File: config.mk
export PLATFORM = ihp-sg13g2
export DESIGN_NAME = clk_enable_gen
export DESIGN_NICKNAME = d
export VERILOG_FILES = /design/src/rtl/clk_enable_gen.sv
export SDC_FILE = /design/constraint.sdc
export NUM_CORES = 1
export LEC_CHECK = 0
export BUFFER_PORTS_ARGS = -buffer_cell sg13g2_buf_2
export CORE_MARGIN = 22
export CORE_UTILIZATION = 30
export CTS_BUF_LIST = sg13g2_buf_2 sg13g2_buf_4 sg13g2_buf_8
export DETAILED_ROUTE_END_ITERATION = 8
export PLACE_DENSITY_LB_ADDON = 0.25
export SLEW_MARGIN = 0
export SYNTH_ARGS = -nofsm -noshare
export SYNTH_HDL_FRONTEND = slang
export SYNTH_SLANG_ARGS = --single-unit
export TNS_END_PERCENT = 50
File: constraint.sdc
create_clock -name i_clk -period 2.4 [get_ports i_clk]
set_clock_uncertainty 0.15 [all_clocks]
set_input_delay 0.12 -clock i_clk [delete_from_list [all_inputs] [get_ports i_clk]]
set_output_delay 0.12 -clock i_clk [all_outputs]
set_load 0.02 [all_outputs]
File: src/rtl/clk_enable_gen.sv
// Clock-enable generator.
// Produces one-cycle strobes every D clocks, with a programmable start phase.
// Runs either freely or for a fixed burst of L strobes. Configuration is
// captured only when a valid sync is accepted. A rejected sync raises a
// one-cycle error pulse and leaves the running sequence untouched.
module clk_enable_gen #(
    parameter int CNT_W   = 16,
    parameter int BURST_W = 8
) (
    input  logic               i_clk,
    input  logic               i_reset_n,
    input  logic               i_enable,
    input  logic               i_sync,
    input  logic               i_mode,
    input  logic [CNT_W-1:0]   i_divisor,
    input  logic [CNT_W-1:0]   i_phase,
    input  logic [BURST_W-1:0] i_burst_len,
    output logic               o_strobe,
    output logic               o_busy,
    output logic [BURST_W-1:0] o_strobe_count,
    output logic               o_cfg_err
);

    localparam logic [1:0] IDLE      = 2'd0;
    localparam logic [1:0] RUN_FREE  = 2'd1;
    localparam logic [1:0] RUN_BURST = 2'd2;

    localparam logic [BURST_W-1:0] COUNT_MAX = '1;

    logic [1:0]         state_reg,   state_next;
    logic [CNT_W-1:0]   cnt_reg,     cnt_next;
    logic [CNT_W-1:0]   div_reg,     div_next;
    logic [CNT_W-1:0]   phase_reg,   phase_next;
    logic               mode_reg,    mode_next;
    logic [BURST_W-1:0] len_reg,     len_next;
    logic               strobe_reg,  strobe_next;
    logic [BURST_W-1:0] count_reg,   count_next;
    logic               cfg_err_reg, cfg_err_next;

    logic               sync_valid;
    logic [CNT_W-1:0]   div_in_m1;
    logic [CNT_W-1:0]   phase_clamp;
    logic [CNT_W-1:0]   div_m1;
    logic               at_wrap;
    logic [BURST_W-1:0] count_inc;

    // The phase shadow holds the accepted offset; nothing downstream reads it.
    logic unused_phase;
    assign unused_phase = ^phase_reg;

    // A sync is acceptable only with a nonzero divisor and, in burst mode, a
    // nonzero burst length. The start offset is clamped to D-1 so the counter
    // never starts outside its range.
    assign sync_valid  = (i_divisor != '0) && !(i_mode && (i_burst_len == '0));
    assign div_in_m1   = i_divisor - CNT_W'(1);
    assign phase_clamp = (i_phase > div_in_m1) ? div_in_m1 : i_phase;
    assign div_m1      = div_reg - CNT_W'(1);
    assign at_wrap     = (cnt_reg == div_m1);
    assign count_inc   = (count_reg == COUNT_MAX) ? count_reg : count_reg + BURST_W'(1);

    // Next-state logic, in priority order: enable low, accepted sync, then wrap.
    always_comb begin
        state_next   = state_reg;
        cnt_next     = cnt_reg;
        div_next     = div_reg;
        phase_next   = phase_reg;
        mode_next    = mode_reg;
        len_next     = len_reg;
        strobe_next  = 1'b0;
        count_next   = count_reg;
        cfg_err_next = 1'b0;

        if (!i_enable) begin
            state_next = IDLE;
            cnt_next   = '0;
        end else if (i_sync && sync_valid) begin
            div_next   = i_divisor;
            phase_next = i_phase;
            mode_next  = i_mode;
            len_next   = i_burst_len;
            cnt_next   = phase_clamp;
            count_next = '0;
            state_next = i_mode ? RUN_BURST : RUN_FREE;
        end else begin
            cfg_err_next = i_sync;
            if (state_reg == IDLE) begin
                cnt_next = '0;
            end else if (at_wrap) begin
                cnt_next    = '0;
                strobe_next = 1'b1;
                count_next  = count_inc;
                if (mode_reg && (count_inc == len_reg)) begin
                    state_next = IDLE;
                end
            end else begin
                cnt_next = cnt_reg + CNT_W'(1);
            end
        end
    end

    // State and output registers, cleared immediately by the async reset.
    always_ff @(posedge i_clk or negedge i_reset_n) begin
        if (!i_reset_n) begin
            state_reg   <= IDLE;
            cnt_reg     <= '0;
            div_reg     <= '0;
            phase_reg   <= '0;
            mode_reg    <= 1'b0;
            len_reg     <= '0;
            strobe_reg  <= 1'b0;
            count_reg   <= '0;
            cfg_err_reg <= 1'b0;
        end else begin
            state_reg   <= state_next;
            cnt_reg     <= cnt_next;
            div_reg     <= div_next;
            phase_reg   <= phase_next;
            mode_reg    <= mode_next;
            len_reg     <= len_next;
            strobe_reg  <= strobe_next;
            count_reg   <= count_next;
            cfg_err_reg <= cfg_err_next;
        end
    end

    assign o_strobe       = strobe_reg;
    assign o_busy         = (state_reg != IDLE);
    assign o_strobe_count = count_reg;
    assign o_cfg_err      = cfg_err_reg;

endmodule

File: ihp-sg13g2_excerpts/config.mk
# Excerpt of ihp-sg13g2/config.mk
# A value set with ?= is a default, which the design's own settings replace.
export DONT_USE_CELLS += \
sg13g2_lgcp_1 \
sg13g2_sighold \
sg13g2_slgcp_1 \
sg13g2_dfrbp_2
export MIN_ROUTING_LAYER    ?= Metal2
export MAX_ROUTING_LAYER    ?= Metal5
File: ihp-sg13g2_excerpts/tech.lef
# Excerpt of ihp-sg13g2/lef/sg13g2_tech.lef
LAYER Metal2
  TYPE ROUTING ;
  DIRECTION VERTICAL ;
  PITCH 0.48 ;
  WIDTH 0.20 ;
END Metal2
LAYER Metal3
  TYPE ROUTING ;
  DIRECTION HORIZONTAL ;
  PITCH 0.42 ;
  WIDTH 0.20 ;
END Metal3
LAYER Metal4
  TYPE ROUTING ;
  DIRECTION VERTICAL ;
  PITCH 0.48 ;
  WIDTH 0.20 ;
END Metal4
LAYER Metal5
  TYPE ROUTING ;
  DIRECTION HORIZONTAL ;
  PITCH 0.42 ;
  WIDTH 0.20 ;
END Metal5
# Excerpt of ihp-sg13g2/lef/sg13g2_stdcell.lef
SITE CoreSite
  CLASS CORE ;
  SIZE 0.48 BY 3.78 ;
END CoreSite
File: ihp-sg13g2_excerpts/setRC.tcl
# Excerpt of ihp-sg13g2/setRC.tcl
# Resistance in kohm and capacitance in pF, per um of wire. Final timing uses extracted values instead.
set_layer_rc -layer Metal2 -resistance 2.53519E-03 -capacitance 1.69121E-04
set_layer_rc -layer Metal3 -resistance 1.54329E-03 -capacitance 1.82832E-04
set_layer_rc -layer Metal4 -resistance 6.31424E-04 -capacitance 1.66454E-04
set_layer_rc -layer Metal5 -resistance 6.84051E-04 -capacitance 8.57431E-05
set_wire_rc -signal -resistance 2.07259E-03 -capacitance 1.73072E-04
set_wire_rc -clock -resistance 2.48603E-03 -capacitance 1.44812E-04
File: ihp-sg13g2_excerpts/cells.lib
/* Parts of the Liberty data used for synthesis and timing (excerpt, values as in the source). It
   holds, for a selection of cell families, the type with the most instances after synthesis (run
   1). Some cells of the worst setup path after synthesis (run 1) are included. Some of that path's
   arcs have their delay table, in full. Everything else is left out. */
/* ihp-sg13g2/lib/sg13g2_stdcell_typ_1p20V_25C.lib */
library (sg13g2_stdcell_typ_1p20V_25C) {
  delay_model : table_lookup;
  capacitive_load_unit (1,pf);
  leakage_power_unit : "1pW";
  time_unit : "1ns";
  voltage_unit : "1V";
  input_threshold_pct_fall : 50;
  input_threshold_pct_rise : 50;
  nom_temperature : 25;
  nom_voltage : 1.2;
  output_threshold_pct_fall : 50;
  output_threshold_pct_rise : 50;
  slew_lower_threshold_pct_fall : 20;
  slew_lower_threshold_pct_rise : 20;
  slew_upper_threshold_pct_fall : 80;
  slew_upper_threshold_pct_rise : 80;
  operating_conditions (sg13g2_stdcell_typ_1p20V_25C) {
    process : 1;
    temperature : 25;
    voltage : 1.2;
  }
  lu_table_template (TIMING_DELAY_7x7ds1) {
    variable_1 : input_net_transition;
    variable_2 : total_output_net_capacitance;
  }
  cell (sg13g2_buf_2) {
    area : 9.072;
    pin (X) {
      direction : "output";
      function : "A";
      timing () {
        related_pin : "A";
        timing_sense : positive_unate;
        timing_type : combinational;
        cell_rise (TIMING_DELAY_7x7ds1) {
          index_1 ("0.0186, 0.0966, 0.174, 0.3294, 0.6408, 1.263, 2.5074");
          index_2 ("0.001, 0.0468, 0.078, 0.1296, 0.216, 0.36, 0.6");
          values ( \
            "0.0560683, 0.126202, 0.169967, 0.241918, 0.362315, 0.562233, 0.895548", \
            "0.0935084, 0.164723, 0.20844, 0.280341, 0.400506, 0.601202, 0.934418", \
            "0.117733, 0.190429, 0.234213, 0.306203, 0.42641, 0.626761, 0.960431", \
            "0.152792, 0.229717, 0.272788, 0.344359, 0.46425, 0.664215, 0.997503", \
            "0.200937, 0.287749, 0.330368, 0.401223, 0.520785, 0.719891, 1.05289", \
            "0.26609, 0.368462, 0.411913, 0.48229, 0.601108, 0.800279, 1.13212", \
            "0.354724, 0.48041, 0.528316, 0.600564, 0.719995, 0.917843, 1.24889" \
          );
        }
      }
    }
    pin (A) {
      direction : "input";
      capacitance : 0.00261926;
      rise_capacitance : 0.002663;
      fall_capacitance : 0.00257552;
    }
  }
  cell (sg13g2_dfrbpq_1) {
    area : 48.9888;
    cell_leakage_power : 510.516;
    pin (Q) {
      direction : "output";
      function : "IQ";
    }
    pin (CLK) {
      direction : "input";
      capacitance : 0.00276968;
      rise_capacitance : 0.00296935;
      fall_capacitance : 0.00253673;
    }
    pin (D) {
      direction : "input";
      capacitance : 0.00141962;
      rise_capacitance : 0.00140953;
      fall_capacitance : 0.00142972;
    }
    pin (RESET_B) {
      direction : "input";
      capacitance : 0.00508666;
      rise_capacitance : 0.00509659;
      fall_capacitance : 0.00507838;
    }
    ff (IQ,IQN) {
      clear : "RESET_B'";
      clocked_on : "CLK";
      next_state : "D";
    }
  }
  cell (sg13g2_inv_1) {
    area : 5.4432;
    cell_leakage_power : 63.0032;
    pin (Y) {
      direction : "output";
      function : "!(A)";
    }
    pin (A) {
      direction : "input";
      capacitance : 0.00286745;
      rise_capacitance : 0.0029192;
      fall_capacitance : 0.00281571;
    }
  }
  cell (sg13g2_nand2_1) {
    area : 7.2576;
    cell_leakage_power : 81.2456;
    pin (Y) {
      direction : "output";
      function : "!(A*B)";
    }
    pin (A) {
      direction : "input";
      capacitance : 0.00288593;
      rise_capacitance : 0.00292764;
      fall_capacitance : 0.00284422;
    }
    pin (B) {
      direction : "input";
      capacitance : 0.00297812;
      rise_capacitance : 0.00309603;
      fall_capacitance : 0.0028602;
    }
  }
  cell (sg13g2_nand4_1) {
    area : 10.8864;
    pin (Y) {
      direction : "output";
      function : "!(A*B*C*D)";
      timing () {
        related_pin : "B";
        timing_sense : negative_unate;
        timing_type : combinational;
        cell_fall (TIMING_DELAY_7x7ds1) {
          index_1 ("0.0186, 0.0966, 0.174, 0.3294, 0.6408, 1.263, 2.5074");
          index_2 ("0.001, 0.0234, 0.039, 0.0648, 0.108, 0.18, 0.3");
          values ( \
            "0.0712232, 0.249198, 0.371532, 0.573904, 0.912287, 1.4768, 2.41725", \
            "0.0971045, 0.281225, 0.404159, 0.607289, 0.945852, 1.51009, 2.45048", \
            "0.115536, 0.311595, 0.435433, 0.638403, 0.97753, 1.54208, 2.48256", \
            "0.142168, 0.366828, 0.495835, 0.701153, 1.0408, 1.60588, 2.54714", \
            "0.179651, 0.458491, 0.602686, 0.821321, 1.16821, 1.73442, 2.67545", \
            "0.235331, 0.597597, 0.774187, 1.02576, 1.4034, 1.98936, 2.93715", \
            "0.322433, 0.80121, 1.02814, 1.34115, 1.78887, 2.44142, 3.4374" \
          );
        }
      }
    }
    pin (A) {
      direction : "input";
      capacitance : 0.00287103;
      rise_capacitance : 0.00290247;
      fall_capacitance : 0.00283958;
    }
    pin (B) {
      direction : "input";
      capacitance : 0.00301034;
      rise_capacitance : 0.00310698;
      fall_capacitance : 0.00291369;
    }
    pin (C) {
      direction : "input";
      capacitance : 0.00302907;
      rise_capacitance : 0.00313842;
      fall_capacitance : 0.00291972;
    }
    pin (D) {
      direction : "input";
      capacitance : 0.00299934;
      rise_capacitance : 0.00312127;
      fall_capacitance : 0.00287742;
    }
  }
  cell (sg13g2_o21ai_1) {
    area : 9.072;
    cell_leakage_power : 126.64;
    pin (Y) {
      direction : "output";
      function : "!((A1+A2)*B1)";
    }
    pin (A1) {
      direction : "input";
      capacitance : 0.00337155;
      rise_capacitance : 0.00346418;
      fall_capacitance : 0.00327892;
    }
    pin (A2) {
      direction : "input";
      capacitance : 0.0033406;
      rise_capacitance : 0.00352754;
      fall_capacitance : 0.00315366;
    }
    pin (B1) {
      direction : "input";
      capacitance : 0.00320963;
      rise_capacitance : 0.00329962;
      fall_capacitance : 0.00311964;
    }
  }
}
Use of the excerpt's cells after synthesis (run 1).
Cells by type: dfrbpq_1 (count 53, area 2596.4 um2); o21ai_1 (count 51, area 462.7 um2); nand2_1 (count 50, area 362.9 um2); inv_1 (count 39, area 212.3 um2); nand4_1 (count 17, area 185.1 um2); buf_2 (count 17, area 154.2 um2); types not in the excerpt (29) (count 382, area 4290.2 um2); all cells (count 609, area 8263.8 um2).

Worst setup path after synthesis (run 1), arc by arc. Ideal clock, no wire load.

Path kind: input port to flip-flop. Arrival at the input port: 0.1200 ns.

Arc by arc: buf_4 (arc A->X, edge in and out fall->fall, input transition 0.0000 ns, fanout 9, load capacitance 0.0315 pF, arc delay 0.0746 ns, arrival at the output 0.1946 ns); or4_1 (arc A->X, edge in and out fall->fall, input transition 0.0380 ns, fanout 1, load capacitance 0.0026 pF, arc delay 0.1990 ns, arrival at the output 0.3935 ns); buf_2 (arc A->X, edge in and out fall->fall, input transition 0.0408 ns, fanout 4, load capacitance 0.0144 pF, arc delay 0.0895 ns, arrival at the output 0.4830 ns); nor3_1 (arc B->Y, edge in and out fall->rise, input transition 0.0358 ns, fanout 1, load capacitance 0.0027 pF, arc delay 0.0917 ns, arrival at the output 0.5748 ns); buf_2 (arc A->X, edge in and out rise->rise, input transition 0.0772 ns, fanout 9, load capacitance 0.0329 pF, arc delay 0.1336 ns, arrival at the output 0.7083 ns); mux2_1 (arc S->X, edge in and out rise->fall, input transition 0.0781 ns, fanout 1, load capacitance 0.0030 pF, arc delay 0.1698 ns, arrival at the output 0.8782 ns); a221oi_1 (arc A2->Y, edge in and out fall->rise, input transition 0.0356 ns, fanout 2, load capacitance 0.0062 pF, arc delay 0.1716 ns, arrival at the output 1.0498 ns); nand4_1 (arc B->Y, edge in and out rise->fall, input transition 0.1468 ns, fanout 1, load capacitance 0.0032 pF, arc delay 0.1275 ns, arrival at the output 1.1773 ns); o21ai_1 (arc A2->Y, edge in and out fall->rise, input transition 0.0928 ns, fanout 1, load capacitance 0.0027 pF, arc delay 0.0986 ns, arrival at the output 1.2760 ns); buf_2 (arc A->X, edge in and out rise->rise, input transition 0.0738 ns, fanout 7, load capacitance 0.0206 pF, arc delay 0.1129 ns, arrival at the output 1.3888 ns); nor2_1 (arc B->Y, edge in and out rise->fall, input transition 0.0547 ns, fanout 1, load capacitance 0.0028 pF, arc delay 0.0368 ns, arrival at the output 1.4256 ns); a21o_1 (arc A2->X, edge in and out fall->fall, input transition 0.0282 ns, fanout 1, load capacitance 0.0036 pF, arc delay 0.1118 ns, arrival at the output 1.5373 ns); buf_4 (arc A->X, edge in and out fall->fall, input transition 0.0296 ns, fanout 6, load capacitance 0.0242 pF, arc delay 0.0838 ns, arrival at the output 1.6212 ns); buf_8 (arc A->X, edge in and out fall->fall, input transition 0.0336 ns, fanout 10, load capacitance 0.0315 pF, arc delay 0.0810 ns, arrival at the output 1.7022 ns); o21ai_1 (arc A2->Y, edge in and out fall->rise, input transition 0.0278 ns, fanout 1, load capacitance 0.0014 pF, arc delay 0.0648 ns, arrival at the output 1.7670 ns).

Arrival: 1.7670 ns. Data required time: 2.1234 ns. Path slack: 0.3564 ns.

==> results.py, run 1 <==
metrics = {
    "clocking": {
        "root_buffer": "buf_8",
        "cts_tree": "done",
        "h-tree-depth": 3,
        "cts_buffer_depth": 2,
        "clk_latency_ps": 170,
        "clkSinkCount": 53,
        "clk_pin_slew_ps": 30,
        "cts_made_buffers": 9,
    },
    "critical_path": {
        "timing.critical_path.to_type": "register",
        "worstPathArrival_ps": 2090,
        "crit_chain": "nor4_2 > buf_2 > xnor2_1 > nand3_1 > a21o_1 > nor4_1 > nand4_1 > nand2b_2 > buf_1 > or4_1 > o21ai_1",
        "cp_slowest_cell": "nor4_2",
        "crit_path_max_incr_delay_ps": 300,
        "worstPathMaxFanout": 7,
        "crit_type": "reg2reg",
        "required_ps": 2290,
        "cp-start-kind": "register",
    },
    "yosys": {
        "yosys.area.top_type_share": 0.3142,
        "synth_seq_area_share": 0.3142,
        "avgSynthCellArea_um2": 13.57,
        "synth_nets": 654,
        "ys_ff_latch": 53,
        "synth_flop_cell": "dfrbpq_1",
        "syn-cell-area_mm2": 0.008265,
        "yosys_warnings": 1,
        "yosys-top-cells-area": "dfrbpq_1 31%, o21ai_1 5.6%, xnor2_1 5.1%",
        "yosysMostFrequentCell": "dfrbpq_1",
        "syn_inst": 609,
        "synthTopCellsByCount": "53 x dfrbpq_1, 51 x o21ai_1, 50 x nand2_1, 39 x inv_1, 36 x nor2_1",
        "yosysTopAreaCell": "dfrbpq_1",
        "yosysUniqueCellTypes": 35,
    },
    "global_routing": {
        "grt_pass1_vias": 4632,
        "overflow": 0,
        "grt_pass1_wl_mm": 29.88,
        "grt_usage": 0.05689,
        "grt_max_degree": 9,
        "antenna_found_initial": 0,
    },
    "sta": {
        "min_period_ps": 2193,
        "worst_slack_ps": 206.7,
        "fin_crit_sh": 0.9139,
        "rsz0062_at_grt": "no",
        "slew_viol_final": 0,
        "max_freq_ghz": 0.4559,
        "relSlewSlack": 0.8204,
        "setup_tns_ps": 0,
        "hold_violations": 0,
        "worst_pin_slew_ps": 450.3,
        "setup_viol": 0,
        "drv_fanout": 0,
        "hold_slack_ps": 13.80,
    },
    "cells_and_area": {
        "antenna_cells": 0,
        "multi_input_area_mm2": 0.005015,
        "utilization": 0.3397,
        "drive_gt1_frac": 0.1234,
        "num-fill-cells": 1839,
        "synthToLayoutAreaGrowth_pct": 10.63,
        "layout.nets": 733,
        "seqCellArea_mm2": 0.002596,
    },
    "detailed_routing": {
        "ant_nets": 0,
        "drtIter0Drc": 209,
        "routed_wl_mm": 18.86,
        "dr_wl_metal3_mm": 9.043,
        "vias": 4584,
        "wl_metal2_mm": 9.395,
        "viasPerCell": 6.653,
        "wl_per_cell_um": 27.38,
        "first_pass_iters": 5,
        "route.detailed.drc": 0,
        "wl_metal4_um": 424,
    },
    "status": {
        "status": "finished, final reports clean",
    },
    "floorplanning": {
        "dieArea_mm2": 0.04409,
        "initial_core_util": 0.3070,
        "num_rows": 43,
        "nWellTaps": 0,
        "die_w_um": 210.0,
        "die_h_um": 210.0,
        "ioPinCount": 56,
        "coreArea_mm2": 0.02692,
    },
    "power_and_ir_drop": {
        "p_int_mw": 1.755,
        "power_mw": 2.254,
        "p_seq_frac": 0.596,
        "p_per_area_mw_per_mm2": 246.6,
        "switchingPower_mw": 0.4978,
        "power_frac_clock": 0.221,
        "p_sw_frac": 0.2208,
        "p_leak_nw": 1134,
        "pwr-share-comb": 0.183,
        "irDropWorstVdd_v": 0.002318,
    },
    "placement": {
        "hpwl_mm": 15.44,
        "routabilityCongestion": 0.5379,
        "numPortBuffers": 55,
        "place_ws_ps": 102.3,
    },
    "flow_run": {
        "cap_violations": 0,
    },
    "min_path": {
        "min_path_type": "in2reg",
    },
}
-- layout make-up --
| type | count | area share |
|---|---|---|
| multi-input cells | 466 | 0.5485 |
| flip-flops and latches | 53 | 0.2840 |
| repair buffers | 119 | 0.1193 |
| clock buffers | 9 | 0.02322 |
| inverters | 39 | 0.02322 |
| clock inverters | 3 | 0.001786 |
-- final timing paths --
| kind | slack, ps | cells past startpoint | to | startpoint |
|---|---|---|---|---|
| worst max-delay path | 210 | 11 | o_strobe_count[5] | div_reg[0] |
| worst min-delay path | 10 | 2 | len_reg[2] | i_burst_len[2] |
| worst max register to register | 210 | 11 | o_strobe_count[5] | div_reg[0] |
| worst min register to register | 140 | 2 | div_reg[15] | div_reg[15] |
| max in group asynchronous | 1040 | 5 | cnt_reg[2] | i_reset_n |
| min in group asynchronous | 370 | 2 | len_reg[7] | i_reset_n |
-- cell families after synthesis --
family | count (synthesis) | synth area share
compound gates | 129 | 0.1615
xor+xnor | 49 | 0.08607
buf+inv | 90 | 0.08080
flops | 53 | 0.3142
mux | 20 | 0.04874
simple gates | 268 | 0.3087
-- power groups by stage --
| stage | Sequential, mW | Clock, mW | Combinational, mW |
|---|---|---|---|
| 2_1_floorplan | 1.34 | 0 | 0.289 |
| 3_3_place_gp | 1.35 | 0 | 0.387 |
| 3_5_place_dp | 1.35 | 0 | 0.399 |
| 4_1_cts | 1.34 | 0.516 | 0.410 |
| 5_1_grt | 1.35 | 0.544 | 0.459 |
| 6_report | 1.34 | 0.499 | 0.413 |
-- worst max-delay path: cells and delay by family, from the launching register on --
kind,cells,cell delay [ps]
DFF,1,210
xor gates and xnor gates,1,90
buffers and inverters,2,310
AOI/OAI and AO/OA,2,190
and+or+nand+nor,6,1120
-- metal layers --
| layer | up-vias | GRT usage | share of wire |
|---|---|---|---|
| Metal2 | 2119 | 0.1361 | 0.50 |
| Metal5 | - | 0 | 0 |
| Metal1 | 2357 | - | - |
| Metal3 | 108 | 0.09570 | 0.48 |
| Metal4 | 0 | 0 | 0.022 |
-- placed cells by master, fill, tap and decap left out, types with 18 or more instances in the layout --
| cell type | instances |
|---|---|
| buf_1 | 45 |
| and2_1 | 19 |
| a21oi_1 | 30 |
| o21ai_1 | 51 |
| nor2_1 | 36 |
| a22oi_1 | 22 |
| xnor2_1 | 29 |
| xor2_1 | 20 |
| nor4_1 | 31 |
| buf_2 | 62 |
| inv_1 | 42 |
| mux2_1 | 18 |
| nand2_1 | 50 |
| dfrbpq_1 | 53 |
| nor3_1 | 29 |
-- through the flow --
step                      std cells  cell area, um^2
final                           689             9143
after global routing            689             9143
after CTS                       684             9090
after detailed placement        662             8698
after global placement          662             8698
after floorplan                 609             8265
-- what timing repair did --
action,in CTS,in global routing
setup buffers,0,5
hold buffers,10,0
endpoints found under the setup margin,0,16
resized for setup,0,3
hold endpoints to repair,13,0
No activity file was read; power rests on OpenSTA's default activity.
==> run 2: changes to the inputs <==
--- a/config.mk
+++ b/config.mk
@@ -10,7 +10,6 @@
 export CORE_UTILIZATION = 30
 export CTS_BUF_LIST = sg13g2_buf_2 sg13g2_buf_4 sg13g2_buf_8
 export DETAILED_ROUTE_END_ITERATION = 8
-export PLACE_DENSITY_LB_ADDON = 0.25
 export SLEW_MARGIN = 0
 export SYNTH_ARGS = -nofsm -noshare
 export SYNTH_HDL_FRONTEND = slang
==> run 2 against run 1 <==
  * Clock-buffer cell count is the same
  * Via count down 2.3%
  * Non-clock buffer count shrank 4
  * First-iteration DRC count up 30%
  * Cell count decreased by 0.58%
==> results.py, run 2 (synthesized netlist as in run 1, its figures left out) <==
metrics = {
    "critical_path": {
        "cp-start-kind": "register",
        "reg2reg_from": "div_reg[0]",
        "required_ps": 2290,
        "cp-startpoint": "div_reg[0]",
        "crit_path_max_incr_delay_ps": 230,
        "timing.critical_path.to_type": "register",
        "cp_slowest_cell": "nand2b_1",
        "cpMostUsedCell": "buf_1",
        "worstPathMaxFanout": 7,
        "crit_type": "reg2reg",
        "crit_chain": "nor4_2 > buf_2 > buf_1 > xnor2_1 > nand3_1 > a21o_1 > nor4_1 > nand4_1 > nand2b_1 > buf_1 > or2_1 > a221oi_1",
        "cpLargestDelayFamily": "simple AND/OR/NAND/NOR gates",
        "crit_buf_inv": 3,
        "worstPathArrival_ps": 2040,
    },
    "placement": {
        "routabilityCongestion": 0.5162,
        "hpwl_mm": 14.14,
        "numPortBuffers": 55,
        "postPlaceCellArea_mm2": 0.008651,
        "placed_cells": 659,
        "place_ws_ps": 144.2,
    },
    "global_routing": {
        "antenna_found_initial": 0,
        "grt_pass1_wl_mm": 28.14,
        "grt_usage": 0.05286,
        "grt_pass1_vias": 4546,
        "grt_max_degree": 9,
        "overflow": 0,
    },
    "cells_and_area": {
        "layout.nets": 729,
        "multi_input_area_mm2": 0.005000,
        "final_common_cell": "buf_2",
        "utilization": 0.3374,
        "antenna_cells": 0,
        "stdcell_count": 685,
        "final_cell_area_mm2": 0.009083,
        "num-fill-cells": 1785,
        "drive_gt1_frac": 0.1109,
        "layout_common_cells": "57 x buf_2, 53 x dfrbpq_1, 51 x o21ai_1, 50 x nand2_1, 46 x buf_1",
        "synthToLayoutAreaGrowth_pct": 9.901,
        "seqCellArea_mm2": 0.002596,
    },
    "sta": {
        "max_freq_ghz": 0.4640,
        "fin_crit_sh": 0.8979,
        "hold_violations": 0,
        "hold_slack_ps": 12.73,
        "rsz0062_at_grt": "no",
        "setup_tns_ps": 0,
        "worst_slack_ps": 244.9,
        "min_period_ps": 2155,
        "setup_viol": 0,
        "drv_fanout": 0,
        "relSlewSlack": 0.8079,
        "worst_pin_slew_ps": 481.6,
        "slew_viol_final": 0,
    },
    "power_and_ir_drop": {
        "p_leak_nw": 1151,
        "irDropWorstVdd_v": 0.005916,
        "p_per_area_mw_per_mm2": 247.7,
        "power_mw": 2.250,
    },
    "clocking": {
        "clkSinkCount": 53,
        "cts_tree": "done",
        "clk_latency_ps": 170,
        "h-tree-depth": 3,
        "cts_buffer_depth": 2,
        "clk_pin_slew_ps": 30,
        "ctsResizeCount": 0,
        "root_buffer": "buf_8",
        "cts_made_buffers": 9,
    },
    "min_path": {
        "min_path_type": "in2async",
    },
    "detailed_routing": {
        "ant_nets": 0,
        "wl_per_cell_um": 25.57,
        "viasPerCell": 6.537,
        "drtIter0Drc": 271,
        "first_pass_iters": 4,
        "routed_wl_mm": 17.52,
        "route.detailed.drc": 0,
        "vias": 4478,
    },
    "floorplanning": {
        "num_rows": 43,
        "die_w_um": 210.0,
        "ioPinCount": 56,
        "nWellTaps": 0,
        "die_h_um": 210.0,
        "coreArea_mm2": 0.02692,
        "dieArea_mm2": 0.04409,
        "initial_core_util": 0.3070,
    },
    "flow_run": {
        "cap_violations": 0,
    },
    "status": {
        "status": "finished, final reports clean",
    },
}
## run 2: cell types whose count changed in the layout (fill, tap and decap cells not counted)
cell and change:
buf_2 -5, and4_1 +1, and4_2 -1, buf_1 +1, buf_8 -1, dlygate4sd3_1 +1
nand2b_1 +1, nand2b_2 -1, nor3_1 +1, nor3_2 -1
## run 2: worst paths after layout
check,end,slack [ps],cells past startpoint
worst max-delay path,o_strobe_count[0],240,12
worst max register to register,o_strobe_count[0],240,12
max in group asynchronous,o_cfg_err,1570,3
min in group i_clk,cnt_reg[5],10,3
worst min register to register,div_reg[15],140,2
worst min-delay path,o_strobe_count[6],10,1
## run 2: layout make-up
| class | count | area share |
|---|---|---|
| Sequential cell | 53 | 0.2859 |
| Clock inverter | 3 | 0.001798 |
| Clock buffer | 9 | 0.02337 |
| Multi-Input combinational cell | 466 | 0.5505 |
| Timing Repair Buffer | 115 | 0.1151 |
| Inverter | 39 | 0.02337 |
## run 2: power by group
group	switching, mW	internal [mW]
combinational	0.216	0.189
sequential	0.0580	1.28
clock	0.221	0.280
## run 2: per-layer routing
metal / routed length, um / global-route usage / vias to the layer above
Metal5: 10 / 0 / -
Metal2: 8501 / 0.1201 / 2055
Metal3: 8732 / 0.09385 / 68
Metal4: 273 / 0 / 4
Metal1: - / - / 2351
## run 2: timing repair
action,in CTS,in global routing
hold buffers,11,0
setup buffers,0,3
endpoints found under the setup margin,0,17
hold endpoints to repair,13,0
